`src/rtl/clk_mon_pkg.sv`:
```
// Shared types and defaults for the clock period monitor.
package clk_mon_pkg;

   localparam int CNT_W_DEF = 16;

   typedef enum logic [1:0] {
      IDLE,
      ARM,
      MEASURE
   } mon_state_e;

endpackage

```
`src/rtl/sync_edge_detect.sv`:
```
// Two-flop synchronizer plus an edge flop; emits a one-cycle pulse on each
// synchronized rising edge of an asynchronous input.
module sync_edge_detect (
   input  logic clk,
   input  logic rst_n,
   input  logic sig_async,
   output logic sig_sync,
   output logic rise
);

   // [0]/[1] are the metastability pair, [2] holds the previous synced value
   logic [2:0] sync_pipe;

   always_ff @(posedge clk or negedge rst_n) begin
      if (!rst_n) sync_pipe <= '0;
      else        sync_pipe <= {sync_pipe[1:0], sig_async};
   end

   assign sig_sync = sync_pipe[1];
   assign rise     = sync_pipe[1] & ~sync_pipe[2];

endmodule

```
`src/rtl/clk_period_monitor.sv`:
```
// Measures period and high time of an asynchronous signal in clk cycles and
// presents each result on a valid/ready port, with stuck/glitch/overrun flags.
module clk_period_monitor
   import clk_mon_pkg::*;
#(
   parameter int CNT_W      = CNT_W_DEF,
   parameter int MIN_PERIOD = 2
) (
   input  logic             clk,
   input  logic             rst_n,
   input  logic             enable,
   input  logic             sig_in,
   output logic [CNT_W-1:0] meas_period,
   output logic [CNT_W-1:0] meas_high,
   output logic             meas_valid,
   input  logic             meas_ready,
   output logic             overrun,
   output logic             stuck,
   output logic             glitch
);

   localparam logic [CNT_W-1:0] CNT_MAX = '1;
   localparam logic [CNT_W-1:0] CNT_ONE = CNT_W'(1);
   localparam logic [CNT_W-1:0] MIN_P   = CNT_W'(MIN_PERIOD);

   mon_state_e       state, next_state;
   logic [CNT_W-1:0] per_cnt, hi_cnt;
   logic             sig_sync, rise;
   logic             start, capture, sat, clr;

   sync_edge_detect u_sync (
      .clk       (clk),
      .rst_n     (rst_n),
      .sig_async (sig_in),
      .sig_sync  (sig_sync),
      .rise      (rise)
   );

   always_ff @(posedge clk or negedge rst_n) begin
      if (!rst_n) state <= IDLE;
      else        state <= next_state;
   end

   always_comb begin
      next_state = state;
      start      = 1'b0;
      capture    = 1'b0;
      sat        = 1'b0;
      if (!enable) begin
         next_state = IDLE;
      end else begin
         case (state)
            IDLE: next_state = ARM;
            ARM: if (rise) begin
               start      = 1'b1;
               next_state = MEASURE;
            end
            MEASURE: begin
               // a saturated period is meaningless, so it wins over a rise
               if (per_cnt == CNT_MAX) begin
                  sat        = 1'b1;
                  next_state = ARM;
               end else if (rise) begin
                  capture = 1'b1;
                  start   = 1'b1;
               end
            end
            default: next_state = IDLE;
         endcase
      end
   end

   assign clr = !enable || (state == IDLE);

   always_ff @(posedge clk or negedge rst_n) begin
      if (!rst_n) begin
         per_cnt <= '0;
         hi_cnt  <= '0;
      end else if (clr) begin
         per_cnt <= '0;
         hi_cnt  <= '0;
      end else if (start) begin
         per_cnt <= CNT_ONE;
         hi_cnt  <= sig_sync ? CNT_ONE : '0;
      end else if (state == MEASURE && !sat) begin
         per_cnt <= per_cnt + CNT_ONE;
         if (sig_sync && hi_cnt != CNT_MAX) hi_cnt <= hi_cnt + CNT_ONE;
      end
   end

   always_ff @(posedge clk or negedge rst_n) begin
      if (!rst_n) begin
         meas_period <= '0;
         meas_high   <= '0;
         meas_valid  <= 1'b0;
         overrun     <= 1'b0;
         stuck       <= 1'b0;
         glitch      <= 1'b0;
      end else if (clr) begin
         meas_period <= '0;
         meas_high   <= '0;
         meas_valid  <= 1'b0;
         overrun     <= 1'b0;
         stuck       <= 1'b0;
         glitch      <= 1'b0;
      end else begin
         if (sat)       stuck <= 1'b1;
         else if (rise) stuck <= 1'b0;

         if (capture && per_cnt < MIN_P) begin
            glitch <= 1'b1;
         end else if (capture) begin
            // the held result stays put until the consumer takes it
            if (!meas_valid || meas_ready) begin
               meas_period <= per_cnt;
               meas_high   <= hi_cnt;
               meas_valid  <= 1'b1;
            end else begin
               overrun <= 1'b1;
            end
         end else if (meas_valid && meas_ready) begin
            meas_valid <= 1'b0;
         end
      end
   end

endmodule

```
`config.mk`:
```
export PLATFORM = ihp-sg13g2
export DESIGN_NAME = clk_period_monitor
export DESIGN_NICKNAME = d
export VERILOG_FILES = /design/src/rtl/clk_mon_pkg.sv /design/src/rtl/sync_edge_detect.sv /design/src/rtl/clk_period_monitor.sv
export SDC_FILE = /design/constraint.sdc
export NUM_CORES = 1
export LEC_CHECK = 0
export BUFFER_PORTS_ARGS = -buffer_cell sg13g2_buf_2
export CORE_UTILIZATION = 25
export CTS_CLUSTER_DIAMETER = 200
export CTS_CLUSTER_SIZE = 6
export DETAILED_ROUTE_END_ITERATION = 12
export PLACE_DENSITY = 0.4
export SYNTH_ARGS = -nofsm -noshare
export SYNTH_HDL_FRONTEND = slang
export SYNTH_SLANG_ARGS = --single-unit
```
`constraint.sdc`:
```
create_clock -name clk -period 1.35 [get_ports clk]
set_input_delay 0.2025 -clock clk [delete_from_list [all_inputs] [get_ports clk]]
set_output_delay 0.2025 -clock clk [all_outputs]
set_load 0.01 [all_outputs]
```
==> out/qor.txt, run 1 <==
Placed Area - 7620 µm²
Final setup vio count - 0
Max clock buf depth - 2
Share of post-route cells with drive strength above 1 - 18.9%
Die footprint - 38700 µm²
Cell depth of the worst hold path - 4
Seq/Total Area, Yosys - 54.6%
Pre-CTS setup slack - -62.4 ps
Largest net degree at the start of global routing - 17
CP max FO - 7
Worst-Skew Late Latency - 300 ps
Diode count - 0
R2R cell count - 9
Initial antenna violation count - 0
Synth Cell Area - 6550 µm²
NumNets Final - 523
Routed WL per cell - 25.9 µm
Status - finished, violations left
Clock skew - 2.40 ps
Period utilisation layout - 95.4%
PortBufs - 40
MaxCap Viol Count - 0
Pwr per Cell Area - 644 nW/µm²
Slew Limit Headroom - 82.4%
Critical Path AT - 1460 ps
Total gr overflow - 0
I/O pin total - 41
Combinational family with the most area after synthesis - simple AND/OR/NAND/NOR gates
Unique masters post-synth - 27
FP Rows - 42
Crit path launch type - register
YS warnings - 1
First-pass GRT wire length - 20800 µm
Fin crit period - 1290 ps
Die Wd - 197 µm
Top-area cell type share of the netlist area - 54.6%
Failing checks - fanout limit
Top cells by area, synth - dfrbpq_1 (55%), mux2_1 (8.3%), and2_1 (6.9%)
Post-detail-place hpwl - 10300 µm
Vias per cell - 5.74
CTS HTree Levels - 4
Area Overhead vs Synth - 33.3%
R2r endpoint - hi_cnt[5]
Fin Hold WS - 121 ps
CP Capture Type - register
Overall via count from detail_route - 3001
DRC violations left - 0
Mux cell area share after synthesis - 8.31%
Layout Cells excl Fill - 523
Critical path destination - hi_cnt[5]
CTS root buf - buf_8
Yosys top cell by area - dfrbpq_1
Worst path required time - 1520 ps
Clock transition at path regs - 30 ps
Cells after synthesis - 356
Die Ht - 197 µm
Detailed Routing Iterations Pass 1 - 4
Final setup TNS - 0 ps
Initial core utilization - 25.6%
Final WL - 13500 µm
Fmax - 776 MHz
Post-DRT Antenna Nets - 0
Compound-Gate Fraction of Synth Area - 9.23%
Clock sinks - 73
Worst-Margin Slew - 442 ps
Gr usage total - 4.87%
Crit path from - per_cnt[6]
Max-fanout violation count - 1
Final setup margin - 61.6 ps
Vias in the first global route - 3145
Synthesis-stage register bit count - 73
Num CTS Buffers - 17
Xor/xnor share of the synthesized area - 3.10%
Worst Setup Path Type - register to register
Initial drt markers - 123
Max Slew Vio Count - 0
CTS tree - built
Worst vdd ir - 0.00782 V
Leakage - 1.10 µW
Final Cell Area - 8730 µm²
R2r startpoint - per_cnt[6]
Core ar. - 25600 µm²
Final Hold Fails - 0
Hold Crit Class - input pin to register
RSZ-0062 raised after global routing - true
Syn avg cell area - 18.4 µm²
Post-Syn Nets - 361
Dpl cells - 478
R2R Setup Slk - 60 ps
Tap cell count - 0
Routability cong. - 0.478
Simple-gate area share of the yosys netlist - 21.2%
[worst max-delay path, cell delays in order, from the launching register on]
cell and delay (ps):
dfrbpq_2 190, nand4_1 150, nor4_2 160, buf_2 140, buf_8 90, a221oi_1 70, buf_2 110, buf_1 80
a21o_1 120, a21oi_1 60
[cell families (layout without fill, tap and decap cells)]
kind of cell           count (synthesis)  after routing
AO/OA/AOI/OAI                         60             60
XOR/XNOR                              14             14
buffers and inverters                 33            200
flip-flops                            73             73
multiplexers                          30             30
AND/OR/NAND/NOR                      146            146
[state kept, by name, indices dropped and copies added, names as in the netlist]
signal / flops
overrun: 1
state: 2
meas_high: 16
hi_cnt: 16
u_sync.sync_pipe: 3
meas_period: 16
meas_valid: 1
per_cnt: 16
stuck: 1
glitch: 1
[worst min-delay path by stage]
| stage | to | slack (ps) | startpoint |
|---|---|---|---|
| after global routing | meas_valid | 110 | meas_ready |
| final | meas_valid | 120 | meas_ready |
| after detailed placement | u_sync.sync_pipe[1] | 190 | u_sync.sync_pipe[0] |
| after floorplan | u_sync.sync_pipe[1] | 180 | u_sync.sync_pipe[0] |
| after CTS | meas_valid | 110 | meas_ready |
| after global placement | u_sync.sync_pipe[1] | 190 | u_sync.sync_pipe[0] |
[final cells by class]
cell class / count / area (µm²)
clock inverter: 7 / 38.1
inverter: 17 / 92.5
multi-input combinational: 250 / 2770
clock buffer: 17 / 749
fill: 1695 / 16900
sequential: 73 / 3580
timing repair buffer: 159 / 1490
[layer usage]
| layer | vias to the layer above | track usage [%] | wire, µm |
|---|---|---|---|
| Metal1 | 1635 | - | - |
| Metal2 | 1326 | 11.6 | 6990 |
| Metal3 | 40 | 8.22 | 6360 |
| Metal4 | 0 | 0.0458 | 171 |
| Metal5 | - | 0 | 0 |
[where the power goes]
group          switching, µW  internal (µW)
combinational           90.0           54.6
clock                    755           1790
sequential              2.26           2930
[Yosys cell counts]
master,count
and3_1,3
nand3_1,18
mux2_1,30
or3_1,4
nor4_1,3
buf_1,11
nand2b_1,5
nand4_1,13
o21ai_1,10
nor2b_1,3
dfrbpq_1,73
nor4_2,1
inv_1,17
and4_1,8
buf_2,2
a21o_1,10
buf_4,3
and2_1,50
nand3b_1,2
nor3_1,5
a22oi_1,1
xnor2_1,6
xor2_1,8
nand2_1,10
a221oi_1,4
nor2_1,21
a21oi_1,35
[what timing repair did]
action,in CTS,in global routing
hold buffers,1,0
pin swaps,3,10
gates resized for setup,3,14
endpoints found under the setup margin,37,45
endpoints found under the hold margin,1,0
setup buffers,4,17
[metrics by stage]
step / util [%] / total power [µW]
after floorplan: - / 3000
after global placement: 29.8 / 3090
after CTS: 33.2 / 5670
final: 34.1 / 5620
after detailed placement: 29.8 / 3090
after global routing: 34.1 / 5790
[placed cells by master, fill, tap and decap left out]
| master | count |
|---|---|
| o21ai_1 | 10 |
| nor4_2 | 3 |
| mux2_1 | 30 |
| buf_2 | 56 |
| a21oi_2 | 2 |
| a21oi_1 | 33 |
| nand2b_1 | 5 |
| and2_1 | 50 |
| xor2_1 | 8 |
| nand2_1 | 10 |
| nand3b_1 | 2 |
| or3_1 | 4 |
| nor3_1 | 5 |
| a21o_1 | 10 |
| and3_1 | 3 |
| a22oi_1 | 1 |
| nor2_1 | 21 |
| nor4_1 | 1 |
| a221oi_1 | 4 |
| nor2b_1 | 2 |
| xnor2_1 | 6 |
| buf_8 | 9 |
| inv_1 | 24 |
| buf_1 | 85 |
| and4_1 | 8 |
| dlygate4sd3_1 | 1 |
| dfrbpq_1 | 70 |
| dfrbpq_2 | 3 |
| buf_16 | 17 |
| nor2b_2 | 1 |
| nand4_1 | 13 |
| nand3_1 | 18 |
| buf_4 | 8 |
Note: power is estimated with default switching activity, not from simulation.
==> run 2, diff against run 1 <==
--- a/config.mk
+++ b/config.mk
@@ -6,11 +6,12 @@
 export NUM_CORES = 1
 export LEC_CHECK = 0
 export BUFFER_PORTS_ARGS = -buffer_cell sg13g2_buf_2
-export CORE_UTILIZATION = 25
+export CORE_MARGIN = 20
+export CORE_UTILIZATION = 53
 export CTS_CLUSTER_DIAMETER = 200
 export CTS_CLUSTER_SIZE = 6
 export DETAILED_ROUTE_END_ITERATION = 12
-export PLACE_DENSITY = 0.4
+export PLACE_DENSITY = 0.76
 export SYNTH_ARGS = -nofsm -noshare
 export SYNTH_HDL_FRONTEND = slang
 export SYNTH_SLANG_ARGS = --single-unit
==> run 2 against run 1 <==
  * The flow still finishes with violations (fanout limit)
  * Largest power group unchanged
  * Non-clock buffer count fell by 38
  * Highest routed layer unchanged
  * Sequential power barely moved
  * Count of clock-buffer cells in the layout did not move
  * Core utilization rose by 33 points
  * Cell area fell by 9.4%
  * Sequential share of layout area rose by 4.3 points
  * Die area fell by 41%
  * Worst hold slack got worse by 63 ps
  * Clock power fell by 41%
  * Final cell count fell by 7.3%
  * Via count fell by 0.47%
  * Sequential cell count did not move
==> out/qor.txt, run 2 (synthesis gave the netlist of run 1 again) <==
Final WL - 11600 µm (was 13500 µm)
Initial core utilization - 55.8% (was 25.6%)
PortBufs - 40 (unchanged)
Vias per cell - 6.16 (was 5.74)
Worst path required time - 1550 ps (was 1520 ps)
R2r endpoint - hi_cnt[3] (was hi_cnt[5])
Pwr per Cell Area - 575 nW/µm² (was 644 nW/µm²)
Clock transition at path regs - 30 ps (about the same)
Post-DRT Antenna Nets - 0 (unchanged)
Largest net degree at the start of global routing - 17 (unchanged)
DRC violations left - 0 (unchanged)
Die Ht - 151 µm (was 197 µm)
Critical Path AT - 1500 ps (was 1460 ps)
CP Capture Type - register (unchanged)
Gr usage total - 7.15% (was 4.87%)
CTS root buf - buf_4 (was buf_8)
Die footprint - 22800 µm² (was 38700 µm²)
Fin crit period - 1300 ps (was 1290 ps)
Worst-Skew Late Latency - 330 ps (was 300 ps)
Num CTS Buffers - 17 (unchanged)
Placed Area - 7300 µm² (was 7620 µm²)
Core ar. - 11700 µm² (was 25600 µm²)
CTS HTree Levels - 4 (unchanged)
I/O pin total - 41 (unchanged)
Worst-Margin Slew - 319 ps (was 442 ps)
Busiest grt layer - Metal2 (unchanged)
R2r startpoint - per_cnt[1] (was per_cnt[6])
Worst path most repeated cell - buf_1 (was buf_2)
Period utilisation layout - 96.5% (was 95.4%)
MaxCap Viol Count - 0 (unchanged)
Metal3 Usage GRT - 11.7% (was 8.22%)
Diode count - 0 (unchanged)
Vias in the first global route - 2992 (was 3145)
Final Core Density - 67.4% (was 34.1%)
CP max FO - 8 (was 7)
Crit path buf inv count - 3 (was 4)
Metal4 usage - 0% (was 0.0458%)
CTS tree - built (unchanged)
Fmax - 768 MHz (was 776 MHz)
Slowest cell on crit path - dfrbpq_2 (unchanged)
Most frequent cells in the layout - dfrbpq_1 (70), buf_1 (62), buf_2 (51) (was buf_1 (85), dfrbpq_1 (70), buf_2 (56))
Leakage - 0.285 µW (was 1.10 µW)
Clock sinks - 73 (unchanged)
Worst Setup Path Type - register to register (unchanged)
Initial drt markers - 185 (was 123)
Failing checks - fanout limit (unchanged)
Final Hold Fails - 0 (unchanged)
Total gr overflow - 0 (unchanged)
Worst vdd ir - 0.00548 V (was 0.00782 V)
Share of post-route cells with drive strength above 1 - 16.9% (was 18.9%)
Routed WL per cell - 23.9 µm (was 25.9 µm)
R2R cell count - 8 (was 9)
Hold Crit Class - input pin to register (unchanged)
Overall via count from detail_route - 2987 (was 3001)
Hold path startpoint - enable (was meas_ready)
Detailed Routing Iterations Pass 1 - 4 (unchanged)
Metal2 usage - 17.6% (was 11.6%)
Die Wd - 151 µm (was 197 µm)
Max-fanout violation count - 1 (unchanged)
Slew Limit Headroom - 87.3% (was 82.4%)
Area Overhead vs Synth - 20.8% (was 33.3%)
Final setup vio count - 0 (unchanged)
NumNets Final - 485 (was 523)
Max Slew Vio Count - 0 (unchanged)
WP depth - 8 (was 9)
Largest delay contributor family on the critical path - simple AND/OR/NAND/NOR gates (was buffers and inverters)
Crit path from - per_cnt[1] (was per_cnt[6])
Clock skew - 3.51 ps (was 2.40 ps)
Routability cong. - 0.502 (was 0.478)
R2R Setup Slk - 50 ps (was 60 ps)
Status - finished, violations left (unchanged)
First-pass GRT wire length - 18300 µm (was 20800 µm)
Final Cell Area - 7910 µm² (was 8730 µm²)
Crit path cell chain - nand3_1 > nor4_2 > buf_4 > and2_1 > o21ai_1 > buf_1 > buf_1 > a21oi_1 (was nand4_1 > nor4_2 > buf_2 > buf_8 > a221oi_1 > buf_2 > buf_1 > a21o_1 > a21oi_1)
Max clock buf depth - 2 (unchanged)
Critical path destination - hi_cnt[3] (was hi_cnt[5])
Post-detail-place hpwl - 8660 µm (was 10300 µm)
Crit path launch type - register (unchanged)
Initial antenna violation count - 0 (unchanged)
FP Rows - 28 (was 42)
Most common cell after layout, fill and taps aside - dfrbpq_1 (was buf_1)
Tap cell count - 0 (unchanged)
Crit-path max cell delay - 200 ps (was 190 ps)
run 2: changes by cell type in the layout (fill, tap and decap cells not counted):
cell     before  now
buf_4         8    6
buf_1        85   62
a21o_2        0    1
a21oi_1      33   35
buf_16       17    0
buf_2        56   51
nor4_2        3    2
a21o_1       10    9
nor4_1        1    2
a21oi_2       2    0
buf_8         9   18
run 2: what timing repair did:
item	in CTS	in global routing
endpoints found under the setup margin	1	38
resized for setup	0	13
hold buffers	1	0
cloned	0	0
hold endpoints to repair	1	0
setup buffers	3	11
pin swaps	1	4
run 2: how the worst min path moves through the flow:
stage,to,slack [ps],cells after the start
after global placement,u_sync.sync_pipe[1],190,0
after floorplan,u_sync.sync_pipe[1],180,0
after global routing,state[0],30,2
final,state[0],60,2
after CTS,state[0],40,2
after detailed placement,u_sync.sync_pipe[1],190,0
run 2: per-layer routing:
metal   share of wire [%]  wire length, µm
Metal2                 53             6160
Metal3                 45             5180
Metal4                2.0              233
Metal5                  0                0
run 2: final cells by class:
cell class	count	area, µm²
clock buffer	17	392
timing repair buffer	121	1050
inverter	17	92.5
multi-input combinational	250	2750
clock inverter	7	38.1
sequential	73	3580
fill	562	3830
run 2: per-stage QoR:
step                      hold slack [ps]  power, µW  TNS, ps  setup slack [ps]  std cells
after global routing                 26.2       4670    -37.1             -14.2        485
after CTS                            44.1       4570        0              21.2        474
after floorplan                       184       3000        0              32.1        356
after global placement                186       3070        0              61.4        446
final                                58.7       4550        0              47.3        485
after detailed placement              191       3070        0              15.8        446
run 2: power breakdown:
group          switching, µW  internal (µW)
Clock                    590            908
Combinational           81.7           38.5
Sequential              2.61           2930
Total                    674           3880
==> run 3, diff against run 2 <==
--- a/config.mk
+++ b/config.mk
@@ -5,12 +5,13 @@
 export SDC_FILE = /design/constraint.sdc
 export NUM_CORES = 1
 export LEC_CHECK = 0
-export BUFFER_PORTS_ARGS = -buffer_cell sg13g2_buf_2
+export BUFFER_PORTS_ARGS = -buffer_cell sg13g2_buf_4
 export CORE_MARGIN = 20
 export CORE_UTILIZATION = 53
 export CTS_CLUSTER_DIAMETER = 200
 export CTS_CLUSTER_SIZE = 6
 export DETAILED_ROUTE_END_ITERATION = 12
+export GPL_TIMING_DRIVEN = 0
 export PLACE_DENSITY = 0.76
 export SYNTH_ARGS = -nofsm -noshare
 export SYNTH_HDL_FRONTEND = slang
==> run 3 against run 2 <==
  * Register-to-register slack got worse by 30 ps
  * Wire length grew 15%
  * Setup slack got worse by 32 ps
  * Sequential power is essentially flat
  * Maximum frequency down 2.4%
  * First-iteration DRC count rose by 9.2%
  * Critical path type unchanged
  * Sequential cell count is the same
  * Critical path depth unchanged
  * Clock skew up 1.7 ps
  * The run still ends with fanout limit unresolved
==> out/qor.txt, run 3 (synthesis gave the netlist of run 1 again) <==
Status - finished, violations left (unchanged)
Failing checks - fanout limit (unchanged)
Critical Path AT - 1540 ps (was 1500 ps)
CTS tree - built (unchanged)
Final WL - 13300 µm (was 11600 µm)
Core ar. - 11700 µm² (unchanged)
Routability cong. - 0.499 (was 0.502)
Most frequent cells in the layout - dfrbpq_1 (54), buf_1 (51), and2_1 (49) (was dfrbpq_1 (70), buf_1 (62), buf_2 (51))
CP max FO - 7 (was 8)
FP Rows - 28 (unchanged)
R2R Setup Slk - 10 ps (was 50 ps)
Vias per cell - 6.51 (was 6.16)
Die Wd - 151 µm (unchanged)
Die Ht - 151 µm (unchanged)
Worst-Skew Late Latency - 330 ps (about the same)
Metal4 usage - 0.410% (was 0%)
Initial antenna violation count - 0 (unchanged)
Worst Setup Path Type - register to register (unchanged)
Leakage - 0.275 µW (was 0.285 µW)
Sw power - 671 µW (was 674 µW)
Clock transition at path regs - 30 ps (about the same)
First-pass GRT wire length - 19700 µm (was 18300 µm)
Initial core utilization - 55.8% (unchanged)
Share of post-route cells with drive strength above 1 - 24.9% (was 16.9%)
Crit path launch type - register (unchanged)
Die footprint - 22800 µm² (unchanged)
Slowest cell on crit path - dfrbpq_2 (unchanged)
Final setup vio count - 0 (unchanged)
Pre-CTS setup slack - -418 ps (was 15.8 ps)
Clock sinks - 73 (unchanged)
Largest net degree at the start of global routing - 17 (unchanged)
Max clock buf depth - 2 (unchanged)
MaxCap Viol Count - 0 (unchanged)
Int Pwr - 3890 µW (was 3880 µW)
Worst path most repeated cell - buf_2 (was buf_1)
DRC violations left - 0 (unchanged)
CTS root buf - buf_4 (unchanged)
Busiest grt layer - Metal2 (unchanged)
Overall via count from detail_route - 3156 (was 2987)
Worst vdd ir - 0.00637 V (was 0.00548 V)
RSZ-0062 raised after global routing - true
Worst path required time - 1550 ps (about the same)
Post-DRT Antenna Nets - 0 (unchanged)
PortBufs - 40 (unchanged)
Slew Limit Headroom - 84.4% (was 87.3%)
Crit path cell chain - nor2b_2 > buf_2 > buf_1 > nand4_1 > a221oi_1 > buf_2 > nand3_1 > a21oi_1 (was nand3_1 > nor4_2 > buf_4 > and2_1 > o21ai_1 > buf_1 > buf_1 > a21oi_1)
Sequential share of power - 64.5% (was 64.4%)
Num CTS Buffers - 17 (unchanged)
I/O pin total - 41 (unchanged)
Diode count - 0 (unchanged)
Combinational cell fraction of total power - 2.9% (was 2.6%)
Tap cell count - 0 (unchanged)
Gr usage total - 7.79% (was 7.15%)
Metal3 Usage GRT - 12.1% (was 11.7%)
Clock skew - 5.16 ps (was 3.51 ps)
Switch share - 14.7% (was 14.8%)
Total gr overflow - 0 (unchanged)
Max-fanout violation count - 1 (unchanged)
CP Capture Type - register (unchanged)
Pwr per Cell Area - 543 nW/µm² (was 575 nW/µm²)
Metal2 usage - 19.6% (was 17.6%)
Largest delay contributor family on the critical path - simple AND/OR/NAND/NOR gates (unchanged)
Clock Power Share - 32.5% (was 32.9%)
Fin crit period - 1340 ps (was 1300 ps)
Crit path buf inv count - 3 (unchanged)
Crit-path max cell delay - 190 ps (was 200 ps)
Hold Crit Class - input pin to register (unchanged)
Fmax - 749 MHz (was 768 MHz)
Initial drt markers - 202 (was 185)
Worst-Margin Slew - 392 ps (was 319 ps)
Period utilisation layout - 98.9% (was 96.5%)
NumNets Final - 485 (unchanged)
Detailed Routing Iterations Pass 1 - 4 (unchanged)
Final setup TNS - 0 ps (unchanged)
CTS HTree Levels - 4 (unchanged)
Routed WL per cell - 27.5 µm (was 23.9 µm)
Max Slew Vio Count - 0 (unchanged)
Area Overhead vs Synth - 28.2% (was 20.8%)
Vias in the first global route - 3081 (was 2992)
Final setup margin - 14.9 ps (was 47.3 ps)
Post-detail-place hpwl - 9070 µm (was 8660 µm)
Final Hold Fails - 0 (unchanged)
Most common cell after layout, fill and taps aside - dfrbpq_1 (unchanged)
Final Core Density - 71.6% (was 67.4%)
## run 3: changes by cell type in the layout (fill, tap and decap cells not counted), moves of 5 or more
cell / change
dfrbpq_2: +16
dfrbpq_1: -16
buf_4: +41
buf_1: -11
a21oi_1: -5
a21oi_2: +5
buf_2: -38
buf_8: +6
## run 3: layer usage
layer | wire length [µm] | part of all wire, %
Metal3 | 5560 | 42
Metal4 | 933 | 7.0
Metal2 | 6840 | 51
Metal5 | 0 | 0
## run 3: final cells by class
cell class                 count  area (µm²)
clock inverter                 7        38.1
timing repair buffer         108        1300
fill                         507        3340
clock buffer                  17         392
sequential                    73        3610
buffer                        13         151
multi-input combinational    250        2810
inverter                      17        92.5
## run 3: power groups by stage
stage               clock network, µW  registers [µW]  logic, µW
floorplan                           0            2970       38.2
global placement                    0            2970       86.9
detailed placement                  0            2970        106
CTS                              1500            2940        113
global route                     1590            2940        146
finish                           1480            2940        134
## run 3: final timing paths
| check | from | to | cells after the start |
|---|---|---|---|
| worst max-delay path | state[1] | hi_cnt[11] | 8 |
| worst min-delay path | enable | state[0] | 2 |
| worst max register to register | state[1] | hi_cnt[11] | 8 |
| worst min register to register | u_sync.sync_pipe[0] | u_sync.sync_pipe[1] | 0 |
| max in group asynchronous | rst_n | hi_cnt[14] | 5 |
| min in group asynchronous | rst_n | state[0] | 2 |
## run 3: stage by stage
stage	std cells	area [µm²]	total power [µW]	hold slack (ps)
floorplan	356	6550	3000	184
global route	485	8400	4680	16.5
global placement	396	7130	3050	184
detailed placement	421	7310	3070	190
CTS	464	8010	4550	30.2
finish	485	8400	4560	45.3
## run 3: timing repair
item,CTS,global route
resized for setup,39,36
setup buffers,19,23
pin swaps,8,13
cloned,0,0
setup endpoints to repair,67,58
hold endpoints to repair,1,0
hold buffers,1,0
